--- src/rtl/apb_requester_pkg.sv ---
// rtl/apb_requester_pkg.sv - shared debugger APB types, widths and register map
package apb_requester_pkg;

    typedef enum logic [1:0] {
        ST_IDLE   = 2'd0,
        ST_SETUP  = 2'd1,
        ST_ACCESS = 2'd2,
        ST_RESP   = 2'd3
    } apb_state_t;

    localparam int APB_ADDR_W = 5;
    localparam int APB_DATA_W = 8;

    localparam logic [APB_ADDR_W-1:0] REG_STATUS_ADDR     = 5'h00;
    localparam logic [APB_ADDR_W-1:0] REG_CONTROL_ADDR    = 5'h01;
    localparam logic [APB_ADDR_W-1:0] REG_MEM_WINDOW_ADDR = 5'h10;

    // A zero timeout still needs a one-bit counter so the port widths stay legal.
    function automatic int wait_cnt_width(input int timeout);
        return (timeout < 1) ? 1 : $clog2(timeout + 1);
    endfunction

endpackage

--- src/rtl/apb_requester_if.sv ---
// rtl/apb_requester_if.sv - command/response channels plus APB bus of the debugger requester
interface apb_requester_if #(
    parameter int ADDR_W = apb_requester_pkg::APB_ADDR_W,
    parameter int DATA_W = apb_requester_pkg::APB_DATA_W
);
    logic              CMD_VALID;
    logic              CMD_READY;
    logic              CMD_WRITE;
    logic [ADDR_W-1:0] CMD_ADDR;
    logic [DATA_W-1:0] CMD_WDATA;
    logic              RSP_VALID;
    logic              RSP_READY;
    logic [DATA_W-1:0] RSP_RDATA;
    logic              RSP_ERR;
    logic              PSEL;
    logic              PENABLE;
    logic              PWRITE;
    logic [ADDR_W-1:0] PADDR;
    logic [DATA_W-1:0] PWDATA;
    logic [DATA_W-1:0] PRDATA;
    logic              PREADY;

    modport master (
        input  CMD_VALID, CMD_WRITE, CMD_ADDR, CMD_WDATA, RSP_READY, PRDATA, PREADY,
        output CMD_READY, RSP_VALID, RSP_RDATA, RSP_ERR, PSEL, PENABLE, PWRITE, PADDR, PWDATA
    );

    modport slave (
        output CMD_VALID, CMD_WRITE, CMD_ADDR, CMD_WDATA, RSP_READY, PRDATA, PREADY,
        input  CMD_READY, RSP_VALID, RSP_RDATA, RSP_ERR, PSEL, PENABLE, PWRITE, PADDR, PWDATA
    );
endinterface

--- src/rtl/apb_wait_timer.sv ---
// rtl/apb_wait_timer.sv - clearable ACCESS wait counter with timeout-reached flag
module apb_wait_timer import apb_requester_pkg::*; #(
    parameter int TIMEOUT = 15
) (
    input  logic i_clk,
    input  logic i_rst,
    input  logic i_clear,
    input  logic i_inc,
    output logic o_expire
);
    localparam int CNT_W = wait_cnt_width(TIMEOUT);
    localparam logic [CNT_W-1:0] LAST = CNT_W'((TIMEOUT > 0) ? TIMEOUT - 1 : 0);

    logic [CNT_W-1:0] r_count;

    // o_expire marks the TIMEOUT-th stalled cycle, so the abort lands on that same edge.
    always_ff @(posedge i_clk or posedge i_rst) begin
        if (i_rst) begin
            r_count <= '0;
        end else if (i_clear) begin
            r_count <= '0;
        end else if (i_inc && (TIMEOUT != 0) && (r_count != LAST)) begin
            r_count <= r_count + 1'b1;
        end
    end

    assign o_expire = (TIMEOUT != 0) && (r_count == LAST);

endmodule

--- src/rtl/apb_requester.sv ---
// rtl/apb_requester.sv - single-outstanding APB initiator for the debug transport
module apb_requester import apb_requester_pkg::*; #(
    parameter int ADDR_W  = APB_ADDR_W,
    parameter int DATA_W  = APB_DATA_W,
    parameter int TIMEOUT = 15
) (
    input  logic PCLK,
    input  logic PRESET,
    apb_requester_if.master bus
);
    apb_state_t        r_state;
    logic              r_cmd_ready;
    logic              r_rsp_valid;
    logic [DATA_W-1:0] r_rsp_rdata;
    logic              r_rsp_err;
    logic              r_psel;
    logic              r_penable;
    logic              r_pwrite;
    logic [ADDR_W-1:0] r_paddr;
    logic [DATA_W-1:0] r_pwdata;

    logic w_timer_clear;
    logic w_timer_inc;
    logic w_timeout;

    assign w_timer_clear = (r_state == ST_SETUP);
    assign w_timer_inc   = (r_state == ST_ACCESS) && !bus.PREADY;

    apb_wait_timer #(
        .TIMEOUT (TIMEOUT)
    ) u_wait_timer (
        .i_clk    (PCLK),
        .i_rst    (PRESET),
        .i_clear  (w_timer_clear),
        .i_inc    (w_timer_inc),
        .o_expire (w_timeout)
    );

    // PREADY is tested before the timeout so a late ready still completes normally.
    always_ff @(posedge PCLK or posedge PRESET) begin
        if (PRESET) begin
            r_state     <= ST_IDLE;
            r_cmd_ready <= 1'b1;
            r_rsp_valid <= 1'b0;
            r_rsp_rdata <= '0;
            r_rsp_err   <= 1'b0;
            r_psel      <= 1'b0;
            r_penable   <= 1'b0;
            r_pwrite    <= 1'b0;
            r_paddr     <= '0;
            r_pwdata    <= '0;
        end else begin
            case (r_state)
                ST_IDLE: begin
                    if (bus.CMD_VALID) begin
                        r_pwrite    <= bus.CMD_WRITE;
                        r_paddr     <= bus.CMD_ADDR;
                        r_pwdata    <= bus.CMD_WRITE ? bus.CMD_WDATA : '0;
                        r_psel      <= 1'b1;
                        r_cmd_ready <= 1'b0;
                        r_state     <= ST_SETUP;
                    end
                end
                ST_SETUP: begin
                    r_penable <= 1'b1;
                    r_state   <= ST_ACCESS;
                end
                ST_ACCESS: begin
                    if (bus.PREADY) begin
                        r_rsp_rdata <= r_pwrite ? '0 : bus.PRDATA;
                        r_rsp_err   <= 1'b0;
                        r_psel      <= 1'b0;
                        r_penable   <= 1'b0;
                        r_rsp_valid <= 1'b1;
                        r_state     <= ST_RESP;
                    end else if (w_timeout) begin
                        r_rsp_rdata <= '0;
                        r_rsp_err   <= 1'b1;
                        r_psel      <= 1'b0;
                        r_penable   <= 1'b0;
                        r_rsp_valid <= 1'b1;
                        r_state     <= ST_RESP;
                    end
                end
                ST_RESP: begin
                    if (bus.RSP_READY) begin
                        r_rsp_valid <= 1'b0;
                        r_cmd_ready <= 1'b1;
                        r_state     <= ST_IDLE;
                    end
                end
                default: begin
                    r_state     <= ST_IDLE;
                    r_cmd_ready <= 1'b1;
                    r_rsp_valid <= 1'b0;
                    r_psel      <= 1'b0;
                    r_penable   <= 1'b0;
                end
            endcase
        end
    end

    assign bus.CMD_READY = r_cmd_ready;
    assign bus.RSP_VALID = r_rsp_valid;
    assign bus.RSP_RDATA = r_rsp_rdata;
    assign bus.RSP_ERR   = r_rsp_err;
    assign bus.PSEL      = r_psel;
    assign bus.PENABLE   = r_penable;
    assign bus.PWRITE    = r_pwrite;
    assign bus.PADDR     = r_paddr;
    assign bus.PWDATA    = r_pwdata;

endmodule

--- src/flat_wrapper.sv ---
// flat-port wrapper written by rule: the top's interface ports become plain ports
module apb_requester_flat import apb_requester_pkg::*;
#(
    parameter int ADDR_W  = APB_ADDR_W,
    parameter int DATA_W  = APB_DATA_W,
    parameter int TIMEOUT = 15
)
  (PCLK, PRESET, bus_CMD_VALID, bus_CMD_WRITE, bus_CMD_ADDR, bus_CMD_WDATA, bus_RSP_READY, bus_PRDATA, bus_PREADY, bus_CMD_READY, bus_RSP_VALID, bus_RSP_RDATA, bus_RSP_ERR, bus_PSEL, bus_PENABLE, bus_PWRITE, bus_PADDR, bus_PWDATA);
  apb_requester_if #(.ADDR_W(ADDR_W), .DATA_W(DATA_W)) bus_i ();
  input  logic PCLK;
  input  logic PRESET;
  input wire logic [$bits(bus_i.CMD_VALID)-1:0] bus_CMD_VALID;
  input wire logic [$bits(bus_i.CMD_WRITE)-1:0] bus_CMD_WRITE;
  input wire logic [$bits(bus_i.CMD_ADDR)-1:0] bus_CMD_ADDR;
  input wire logic [$bits(bus_i.CMD_WDATA)-1:0] bus_CMD_WDATA;
  input wire logic [$bits(bus_i.RSP_READY)-1:0] bus_RSP_READY;
  input wire logic [$bits(bus_i.PRDATA)-1:0] bus_PRDATA;
  input wire logic [$bits(bus_i.PREADY)-1:0] bus_PREADY;
  output wire logic [$bits(bus_i.CMD_READY)-1:0] bus_CMD_READY;
  output wire logic [$bits(bus_i.RSP_VALID)-1:0] bus_RSP_VALID;
  output wire logic [$bits(bus_i.RSP_RDATA)-1:0] bus_RSP_RDATA;
  output wire logic [$bits(bus_i.RSP_ERR)-1:0] bus_RSP_ERR;
  output wire logic [$bits(bus_i.PSEL)-1:0] bus_PSEL;
  output wire logic [$bits(bus_i.PENABLE)-1:0] bus_PENABLE;
  output wire logic [$bits(bus_i.PWRITE)-1:0] bus_PWRITE;
  output wire logic [$bits(bus_i.PADDR)-1:0] bus_PADDR;
  output wire logic [$bits(bus_i.PWDATA)-1:0] bus_PWDATA;
  assign bus_i.CMD_VALID = bus_CMD_VALID;
  assign bus_i.CMD_WRITE = bus_CMD_WRITE;
  assign bus_i.CMD_ADDR = bus_CMD_ADDR;
  assign bus_i.CMD_WDATA = bus_CMD_WDATA;
  assign bus_i.RSP_READY = bus_RSP_READY;
  assign bus_i.PRDATA = bus_PRDATA;
  assign bus_i.PREADY = bus_PREADY;
  assign bus_CMD_READY = bus_i.CMD_READY;
  assign bus_RSP_VALID = bus_i.RSP_VALID;
  assign bus_RSP_RDATA = bus_i.RSP_RDATA;
  assign bus_RSP_ERR = bus_i.RSP_ERR;
  assign bus_PSEL = bus_i.PSEL;
  assign bus_PENABLE = bus_i.PENABLE;
  assign bus_PWRITE = bus_i.PWRITE;
  assign bus_PADDR = bus_i.PADDR;
  assign bus_PWDATA = bus_i.PWDATA;
  apb_requester #(.ADDR_W(ADDR_W), .DATA_W(DATA_W), .TIMEOUT(TIMEOUT)) u_core (.PCLK(PCLK), .PRESET(PRESET), .bus(bus_i));
endmodule
--- config.mk ---
export PLATFORM = ihp-sg13g2
export DESIGN_NAME = apb_requester_flat
export DESIGN_NICKNAME = d
export VERILOG_FILES = /design/src/rtl/apb_requester_pkg.sv /design/src/rtl/apb_requester_if.sv /design/src/rtl/apb_wait_timer.sv /design/src/rtl/apb_requester.sv /design/src/flat_wrapper.sv
export SDC_FILE = /design/constraint.sdc
export NUM_CORES = 1
export LEC_CHECK = 0
export CORE_MARGIN = 18
export CORE_UTILIZATION = 55
export DETAILED_ROUTE_END_ITERATION = 8
export DONT_BUFFER_PORTS = 1
export GPL_TIMING_DRIVEN = 0
export HOLD_SLACK_MARGIN = 0.03
export PLACE_DENSITY = 0.88
export SLEW_MARGIN = 0
export SYNTH_ARGS = -nofsm -noshare
export SYNTH_HDL_FRONTEND = slang
export SYNTH_SLANG_ARGS = --single-unit
--- constraint.sdc ---
create_clock -name PCLK -period 1 [get_ports PCLK]
set_clock_uncertainty 0.05 [all_clocks]
set_input_delay 0.15 -clock PCLK [delete_from_list [all_inputs] [get_ports PCLK]]
set_output_delay 0.15 -clock PCLK [all_outputs]
set_load 0.02 [all_outputs]
==> flow_summary.ini, run 1 <==
[synthesis]
synth_fp_nets = 176
yosys_register_bits = 33
yosysUniqueCellTypes = 25
synthCells = 149
synth_top_area_share_pct = 54.60
synth_area_um2 = 2961
yosysSeqAreaShare_pct = 54.60
yosysWarnings = 1
synth.area.top_cells = dfrbpq_1 55%, mux2_1 14%, o21ai_1 4.3%, nand3b_1 3.9%, and2_1 3.7%
synth_top_area_cell = dfrbpq_1
syn_avg_cell_area_um2 = 19.87

[floorplanning]
start_util_pct = 56.51
core.rowCount = 19
die_w_um = 109.4
dieArea_um2 = 11960
ioPinCount = 54
taps = 0
coreArea_um2 = 5240
die_height_um = 109.4

[grt]
gr-total-overflow = 0
antenna_found_initial = 0
grt_pass1_wl_mm = 8.920
grt_max_degree = 10
grt_pass1_vias = 1180
track_usage_pct = 7.156

[timing]
slew_headroom_pct = 90.43
hold_viol = 0
worst_slew_pin_slew_ns = 0.2399
setup_viol = 0
drv_fanout = 0
max_freq_ghz = 1.063
timing.setup.tns_ns = 0
period_minus_slack_ns = 0.9404
rsz0062_at_grt = no
finalMaxSlewViolations = 0
min_period_over_period_pct = 94.04

[routing]
wirelength_mm = 5.729
vias = 1151
dr.pass1.iters = 4
via_per_inst = 6.188
drtIter0Drc = 80
routedWlPerCell_um = 30.80
antenna_left = 0
drc_errors = 0

[clock_tree]
cts.clk_slew.worst_paths_ns = 0.04
insertion_delay_ns = 0.22
cts-buffers-inserted = 9
clockBufferDepth = 2
cts_tree = done
cts_sinks = 33
h-tree-depth = 3
cts-root-buf = buf_4

[finish]
utilization_pct = 64.65
drive_gt1_share_pct = 12.90
multi_input_area_um2 = 1138
regArea_um2 = 1620
n_antenna_cell = 0
final_common_cell = dfrbpq_1
fin_nets = 208
fin_cells = 186
fill_cells = 254
area_delta_synth_final_pct = 14.40
layout_common_cells = 31 x dfrbpq_1, 23 x mux2_1, 19 x inv_1

[power_and_ir_drop]
p_leak_nw = 138.6
ir_drop_mv = 16.91
power-per-cell-area_nw_per_um2 = 1533
finalPower_mw = 5.194

[placed_design]
numPortBuffers = 0
post-dp-hpwl_mm = 4.442
dp_cells = 161
gp_congestion = 0.5799

[worst_setup_path]
slowest_stage = dfrbpq_2
path_cells = nor2_2 > and2_1 > buf_8 > buf_16 > buf_16 > mux2_1
cp_common_cell = buf_16
end_kind = register
cp_max_fo = 8
arrival_ns = 0.99
worst_ep_required_time_ns = 1.05
cpPeakStageDelay_ns = 0.22
critPathKind = reg -> reg
cp-start-kind = register

[flow_run]
cap_violations = 0

[hold_path]
hold_path.class = in -> reg

[status]
outcome = finished clean
-- cell usage after synthesis --
cell	number
dfrbpq_1	33
mux2_1	23
o21ai_1	14
inv_1	13
and2_1	12
a21oi_1	11
nand3b_1	9
nor2b_1	5
a21o_1	4
nand3_1	3
buf_1	2
buf_2	2
buf_8	2
nand2_1	2
nand2b_1	2
nor2_1	2
nor3_1	2
a22oi_1	1
and4_1	1
buf_16	1
buf_4	1
nor2_2	1
nor2b_2	1
or4_1	1
xor2_1	1
-- sequential cells by signal, indices dropped and copies added (netlist names), 2 cells and up --
name,cells
u_core.bus.PWDATA,8
u_core.bus.RSP_RDATA,8
u_core.bus.PADDR,5
u_core.u_wait_timer.r_count,4
u_core.r_state,2
-- final timing paths --
| check | endpoint | start | depth (start not counted) | slack [ns] |
|---|---|---|---|---|
| worst max-delay path | u_core.bus.PADDR[2]$_DFFE_PP0P_ | u_core.r_state[0]$_DFFE_PP0P_ | 6 | 0.06 |
| worst min-delay path | u_core.r_state[0]$_DFFE_PP0P_ | bus_RSP_READY | 3 | 0.06 |
| worst max register to register | u_core.bus.PADDR[2]$_DFFE_PP0P_ | u_core.r_state[0]$_DFFE_PP0P_ | 6 | 0.06 |
| worst min register to register | u_core.bus.CMD_READY$_DFFE_PP1P_ | u_core.bus.CMD_READY$_DFFE_PP1P_ | 2 | 0.26 |
| max in group asynchronous | u_core.bus.RSP_RDATA[7]$_DFFE_PP0P_ | PRESET | 3 | 0.40 |
| min in group asynchronous | u_core.bus.PWRITE$_DFFE_PP0P_ | PRESET | 2 | 0.19 |
-- layout make-up --
cell class	count	area share [%]
clock inverter	7	1.125
inverter	13	2.142
multi-input combinational	95	33.58
sequential	33	47.83
timing repair buffer	23	8.463
clock buffer	9	3.856
buffer	6	2.999
-- kinds of logic (layout without fill, tap and decap cells) --
family                 count (synthesis)  in the layout  synth area share (%)
XOR/XNOR                               1              1                0.4902
AND/OR/NAND/NOR                       41             41                 13.97
buffers and inverters                 21             58                 7.108
AO/OA/AOI/OAI                         30             30                 9.741
multiplexers                          23             23                 14.09
flip-flops                            33             33                 54.60
-- worst max-delay path: cells and delay by family, from the launching register on --
kind / cells / cell delay [ns]
buf+inv: 3 / 0.22
flops: 1 / 0.22
simple gates: 2 / 0.19
mux: 1 / 0.15
-- stage by stage --
stage	hold slack (ns)	worst slack (ns)	cell area, um2
after floorplan	0.2191	0.02032	2961
after global placement	0.2271	-0.1607	2961
after detailed placement	0.2326	-0.2037	3048
after CTS	0.05203	0.001955	3353
after global routing	0.05106	0.005986	3387
final	0.06276	0.05958	3387
-- report_power, final --
group | switching [mW] | total (mW) | internal, mW
Combinational | 0.590 | 1.40 | 0.807
Clock | 0.330 | 0.681 | 0.350
Sequential | 0.540 | 3.12 | 2.58
Total | 1.46 | 5.19 | 3.73
-- timing repair --
item	4_1_cts	5_1_grt
endpoints found under the setup margin	18	20
setup buffers	1	3
hold buffers	7	0
endpoints found under the hold margin	9	0
resized for setup	8	6
gates cloned	0	0
pin swaps	2	1
-- routing by layer --
metal	global-route usage (%)	vias up	wire length, um
Metal1	-	607	-
Metal2	20.34	524	3189
Metal3	9.745	20	2419
Metal4	0	0	120
Metal5	0	-	0
(Power assumes the default switching activity.)
==> run 2: changes to the inputs <==
- ABC_AREA: unset -> 0
- CORE_UTILIZATION: 55 -> 65
- PLACE_DENSITY: 0.88 -> 0.95
- clock period: 1 -> 1.15 ns (I/O delays scaled with it)
==> flow_summary.ini, run 2 (same netlist as run 1, synthesis figures left out) <==
[status]
outcome = finished clean

[finish]
fin_nets = 206
drive_gt1_share_pct = 11.41
area_delta_synth_final_pct = 11.27
n_antenna_cell = 0
fin_area_um2 = 3295
layout_common_cells = 33 x dfrbpq_1, 23 x mux2_1, 20 x inv_1
fin_cells = 184
final_common_cell = dfrbpq_1

[clock_tree]
cts.clk_slew.worst_paths_ns = 0.06
cts_tree = done
clockBufferDepth = 2
cts-root-buf = buf_2
insertion_delay_ns = 0.24
cts_sinks = 33
h-tree-depth = 3
post-cts-setup-buffers = 0
cts-buffers-inserted = 9

[floorplanning]
taps = 0
start_util_pct = 68.57
dieArea_um2 = 10710
coreArea_um2 = 4318
die_height_um = 103.5
core.rowCount = 17
die_w_um = 103.5
ioPinCount = 54

[timing]
rsz0062_at_grt = no
worst_slew_pin_slew_ns = 0.2451
max_freq_ghz = 0.9256
finalMaxSlewViolations = 0
drv_fanout = 0
slew_headroom_pct = 90.22
min_period_over_period_pct = 93.95
period_minus_slack_ns = 1.080
hold_viol = 0
setup_viol = 0

[routing]
routedWlPerCell_um = 30.57
drc_errors = 0
vias = 1202
antenna_left = 0
via_per_inst = 6.533
wirelength_mm = 5.625
drtIter0Drc = 75
dr.pass1.iters = 4

[placed_design]
postPlaceCellArea_um2 = 3048
gp_congestion = 0.5481
numPortBuffers = 0
post-dp-hpwl_mm = 4.364
dp_cells = 161

[grt]
antenna_found_initial = 0
grt_pass1_wl_mm = 9.007
gr-total-overflow = 0
track_usage_pct = 7.948
grt_pass1_vias = 1233
grt_max_degree = 10

[worst_setup_path]
cp_common_cell = buf_8
slowest_stage = dfrbpq_1
arrival_ns = 1.15
critical_path_buf_inv_count = 4
critPathKind = reg -> reg
worst_ep_required_time_ns = 1.22
cp-start-kind = register
worstSetupStartpoint = u_core.r_state[0]$_DFFE_PP0P_
cpPeakStageDelay_ns = 0.20
regToRegStartpoint = u_core.r_state[0]$_DFFE_PP0P_
end_kind = register
cp_max_fo = 8
path_cells = buf_8 > nor2_2 > and2_2 > buf_8 > buf_16 > buf_4 > mux2_1
cpLargestDelayFamily = buffers and inverters

[hold_path]
hold_path.startpoint = bus_RSP_READY
hold_path.class = in -> reg

[power_and_ir_drop]
clockPowerShare_pct = 10.4
p_sw_mw = 1.262
p_sw_share_pct = 29.03
pwr-share-comb_pct = 28.1
power-per-cell-area_nw_per_um2 = 1319
p_leak_nw = 89.68
ir_drop_mv = 10.04
seqPwrFrac_pct = 61.5
intPower_mw = 3.085

[flow_run]
cap_violations = 0
-- run 2: cell types whose count changed in the layout (fill, tap and decap cells not counted), moves of 2 or more --
cell      change
buf_1         -2
buf_2         +9
buf_4         -9
dfrbpq_1      +2
dfrbpq_2      -2
-- run 2: path summary, 6_finish.rpt --
check / to / slack, ns / cells past startpoint
setup / recovery: u_core.bus.PADDR[1]$_DFFE_PP0P_ / 0.07 / 7
hold / removal: u_core.r_state[0]$_DFFE_PP0P_ / 0.06 / 3
setup reg to reg: u_core.bus.PADDR[1]$_DFFE_PP0P_ / 0.07 / 7
hold reg to reg: u_core.bus.CMD_READY$_DFFE_PP1P_ / 0.26 / 2
max in group asynchronous: u_core.bus.PSEL$_DFFE_PP0P_ / 0.52 / 3
min in group asynchronous: u_core.bus.PWDATA[6]$_DFFE_PP0P_ / 0.22 / 2
-- run 2: area by class of cell --
class	count	area, um2
buffer	8	139.7
clock buffer	9	81.65
clock inverter	7	38.10
fill	163	1023
inverter	13	70.76
multi-input combinational	95	1136
sequential	33	1617
timing repair buffer	19	212.3
-- run 2: timing repair --
action	CTS	global route
hold endpoints to repair	9	0
hold buffers	7	0
resized for setup	1	4
endpoints found under the setup margin	8	14
-- run 2: worst min-delay path: cells and delay by family --
family	cells	cell delay (ns)
compound gates	2	0.12
simple gates	1	0.02
-- run 2: per-stage QoR --
stage / power, mW / setup TNS [ns] / hold slack (ns) / utilization [%] / worst slack, ns
final: 4.347 / 0 / 0.05830 / 76.30 / 0.06963
after detailed placement: 3.899 / -0.3584 / 0.2417 / 70.59 / -0.05088
after CTS: 4.354 / 0 / 0.04944 / 76.05 / 0.005227
after global placement: 3.763 / 0 / 0.2389 / 68.57 / 0.002206
after floorplan: 3.583 / 0 / 0.2269 / - / 0.1478
after global routing: 4.586 / 0 / 0.03881 / 76.30 / 0.0009545
-- run 2: metal layers --
layer	vias up	part of all wire (%)	GRT usage [%]	routed length [um]
Metal5	-	0	0	0
Metal1	598	-	-	-
Metal4	0	4.0	0	224
Metal3	50	43	11.02	2425
Metal2	554	53	22.31	2975
-- run 2: power groups by stage --
stage	combinational (mW)	sequential (mW)	clock, mW
floorplan	0.955	2.63	0
global placement	1.03	2.73	0
detailed placement	1.19	2.71	0
CTS	1.21	2.69	0.455
global route	1.34	2.72	0.522
finish	1.22	2.67	0.454
==> run 3: changes to the inputs <==
- CTS_CLUSTER_DIAMETER: unset -> 50
- PLACE_DENSITY: 0.95 -> 0.85
==> flow_summary.ini, run 3 (same netlist as run 1, synthesis figures left out) <==
[finish]
utilization_pct = 76.89
final_common_cell = dfrbpq_1
fill_cells = 175
area_delta_synth_final_pct = 12.13
drive_gt1_share_pct = 11.35
fin_nets = 207
fin_area_um2 = 3320
fin_cells = 185
layout_common_cells = 32 x dfrbpq_1, 23 x mux2_1, 20 x inv_1
n_antenna_cell = 0

[timing]
slew_headroom_pct = 89.84
min_period_over_period_pct = 92.42
timing.setup.tns_ns = 0
drv_fanout = 0
finalMaxSlewViolations = 0
setup_viol = 0
holdWs_ns = 0.07353
rsz0062_at_grt = no
worst_slew_pin_slew_ns = 0.2546
setup_ws_ns = 0.08712
period_minus_slack_ns = 1.063
max_freq_ghz = 0.9408
hold_viol = 0

[worst_setup_path]
arrival_ns = 1.13
critPathKind = reg -> reg
end_kind = register
cpPeakStageDelay_ns = 0.20
worst_ep_required_time_ns = 1.22
slowest_stage = dfrbpq_2
cp-start-kind = register
cp_max_fo = 8
reg2reg_slack_ns = 0.09
cp_common_cell = buf_8
path_cells = buf_8 > nor2_2 > and2_1 > buf_8 > buf_16 > buf_8 > mux2_1

[placed_design]
pre_cts_ws_ns = -0.06224
gp_congestion = 0.5289
post-dp-hpwl_mm = 4.359
numPortBuffers = 0
postPlaceCellArea_um2 = 3048
dp_cells = 161

[floorplanning]
coreArea_um2 = 4318
taps = 0
start_util_pct = 68.57
die_height_um = 103.5
ioPinCount = 54
dieArea_um2 = 10710
core.rowCount = 17
die_w_um = 103.5

[clock_tree]
cts_tree = done
h-tree-depth = 3
cts-buffers-inserted = 9
cts.clk_slew.worst_paths_ns = 0.06
post-cts-setup-buffers = 0
cts_sinks = 33
insertion_delay_ns = 0.24
cts-root-buf = buf_2
clockBufferDepth = 2

[routing]
antenna_left = 0
dr.pass1.iters = 4
vias = 1195
via_per_inst = 6.459
routedWlPerCell_um = 30.47
wirelength_mm = 5.637
drtIter0Drc = 82
drc_errors = 0

[grt]
grt_pass1_vias = 1232
antenna_found_initial = 0
grt_pass1_wl_mm = 8.827
grt_max_degree = 10
track_usage_pct = 7.791
gr-total-overflow = 0

[power_and_ir_drop]
ir_drop_mv = 9.672
power-per-cell-area_nw_per_um2 = 1311
p_leak_nw = 86.51
finalPower_mw = 4.353

[hold_path]
hold_path.class = in -> reg

[flow_run]
cap_violations = 0

[status]
outcome = finished clean
-- run 3: changes by cell type in the layout (fill, tap and decap cells not counted) --
cell,before,now
and2_1,11,12
and2_2,1,0
buf_4,2,1
buf_8,2,3
dfrbpq_1,33,32
dfrbpq_2,0,1
dlygate4sd3_1,7,8
-- run 3: cell type report --
| type | instances | area, um2 | share of cell area (%) |
|---|---|---|---|
| repair buffers | 20 | 237.7 | 7.158 |
| clock inverters | 7 | 38.10 | 1.148 |
| multi-input cells | 95 | 1134 | 34.15 |
| flip-flops and latches | 33 | 1618 | 48.74 |
| plain buffers | 8 | 139.7 | 4.208 |
| inverters | 13 | 70.76 | 2.131 |
| clock buffers | 9 | 81.65 | 2.459 |
-- run 3: layer usage --
metal	share of wire [%]	routed length [um]	track usage, %
Metal2	57	3228	21.81
Metal3	39	2205	10.85
Metal4	3.1	176	0
Metal5	0.48	27	0
-- run 3: critical path, delay by kind of cell (launching register included) --
family / cells / cell delay, ns
buffers and inverters: 4 / 0.32
DFF: 1 / 0.20
and+or+nand+nor: 2 / 0.20
muxes: 1 / 0.17
-- run 3: worst paths after layout --
check	depth (start not counted)	end	from
max	7	u_core.bus.PADDR[2]$_DFFE_PP0P_	u_core.r_state[0]$_DFFE_PP0P_
min	2	u_core.bus.PWDATA[2]$_DFFE_PP0P_	bus_CMD_WRITE
max reg2reg	7	u_core.bus.PADDR[2]$_DFFE_PP0P_	u_core.r_state[0]$_DFFE_PP0P_
min reg2reg	2	u_core.bus.CMD_READY$_DFFE_PP1P_	u_core.bus.CMD_READY$_DFFE_PP1P_
max in group asynchronous	3	u_core.bus.PADDR[2]$_DFFE_PP0P_	PRESET
min in group asynchronous	2	u_core.bus.PWRITE$_DFFE_PP0P_	PRESET
-- run 3: repair_timing --
item                       4_1_cts  5_1_grt
hold endpoints to repair         8        2
setup endpoints to repair        8       12
pin swaps                        0        1
hold buffers                     6        2
resized for setup                2        4
-- run 3: power breakdown --
group          switching, mW  internal (mW)
sequential             0.468           2.23
combinational          0.520          0.697
clock                  0.267          0.172
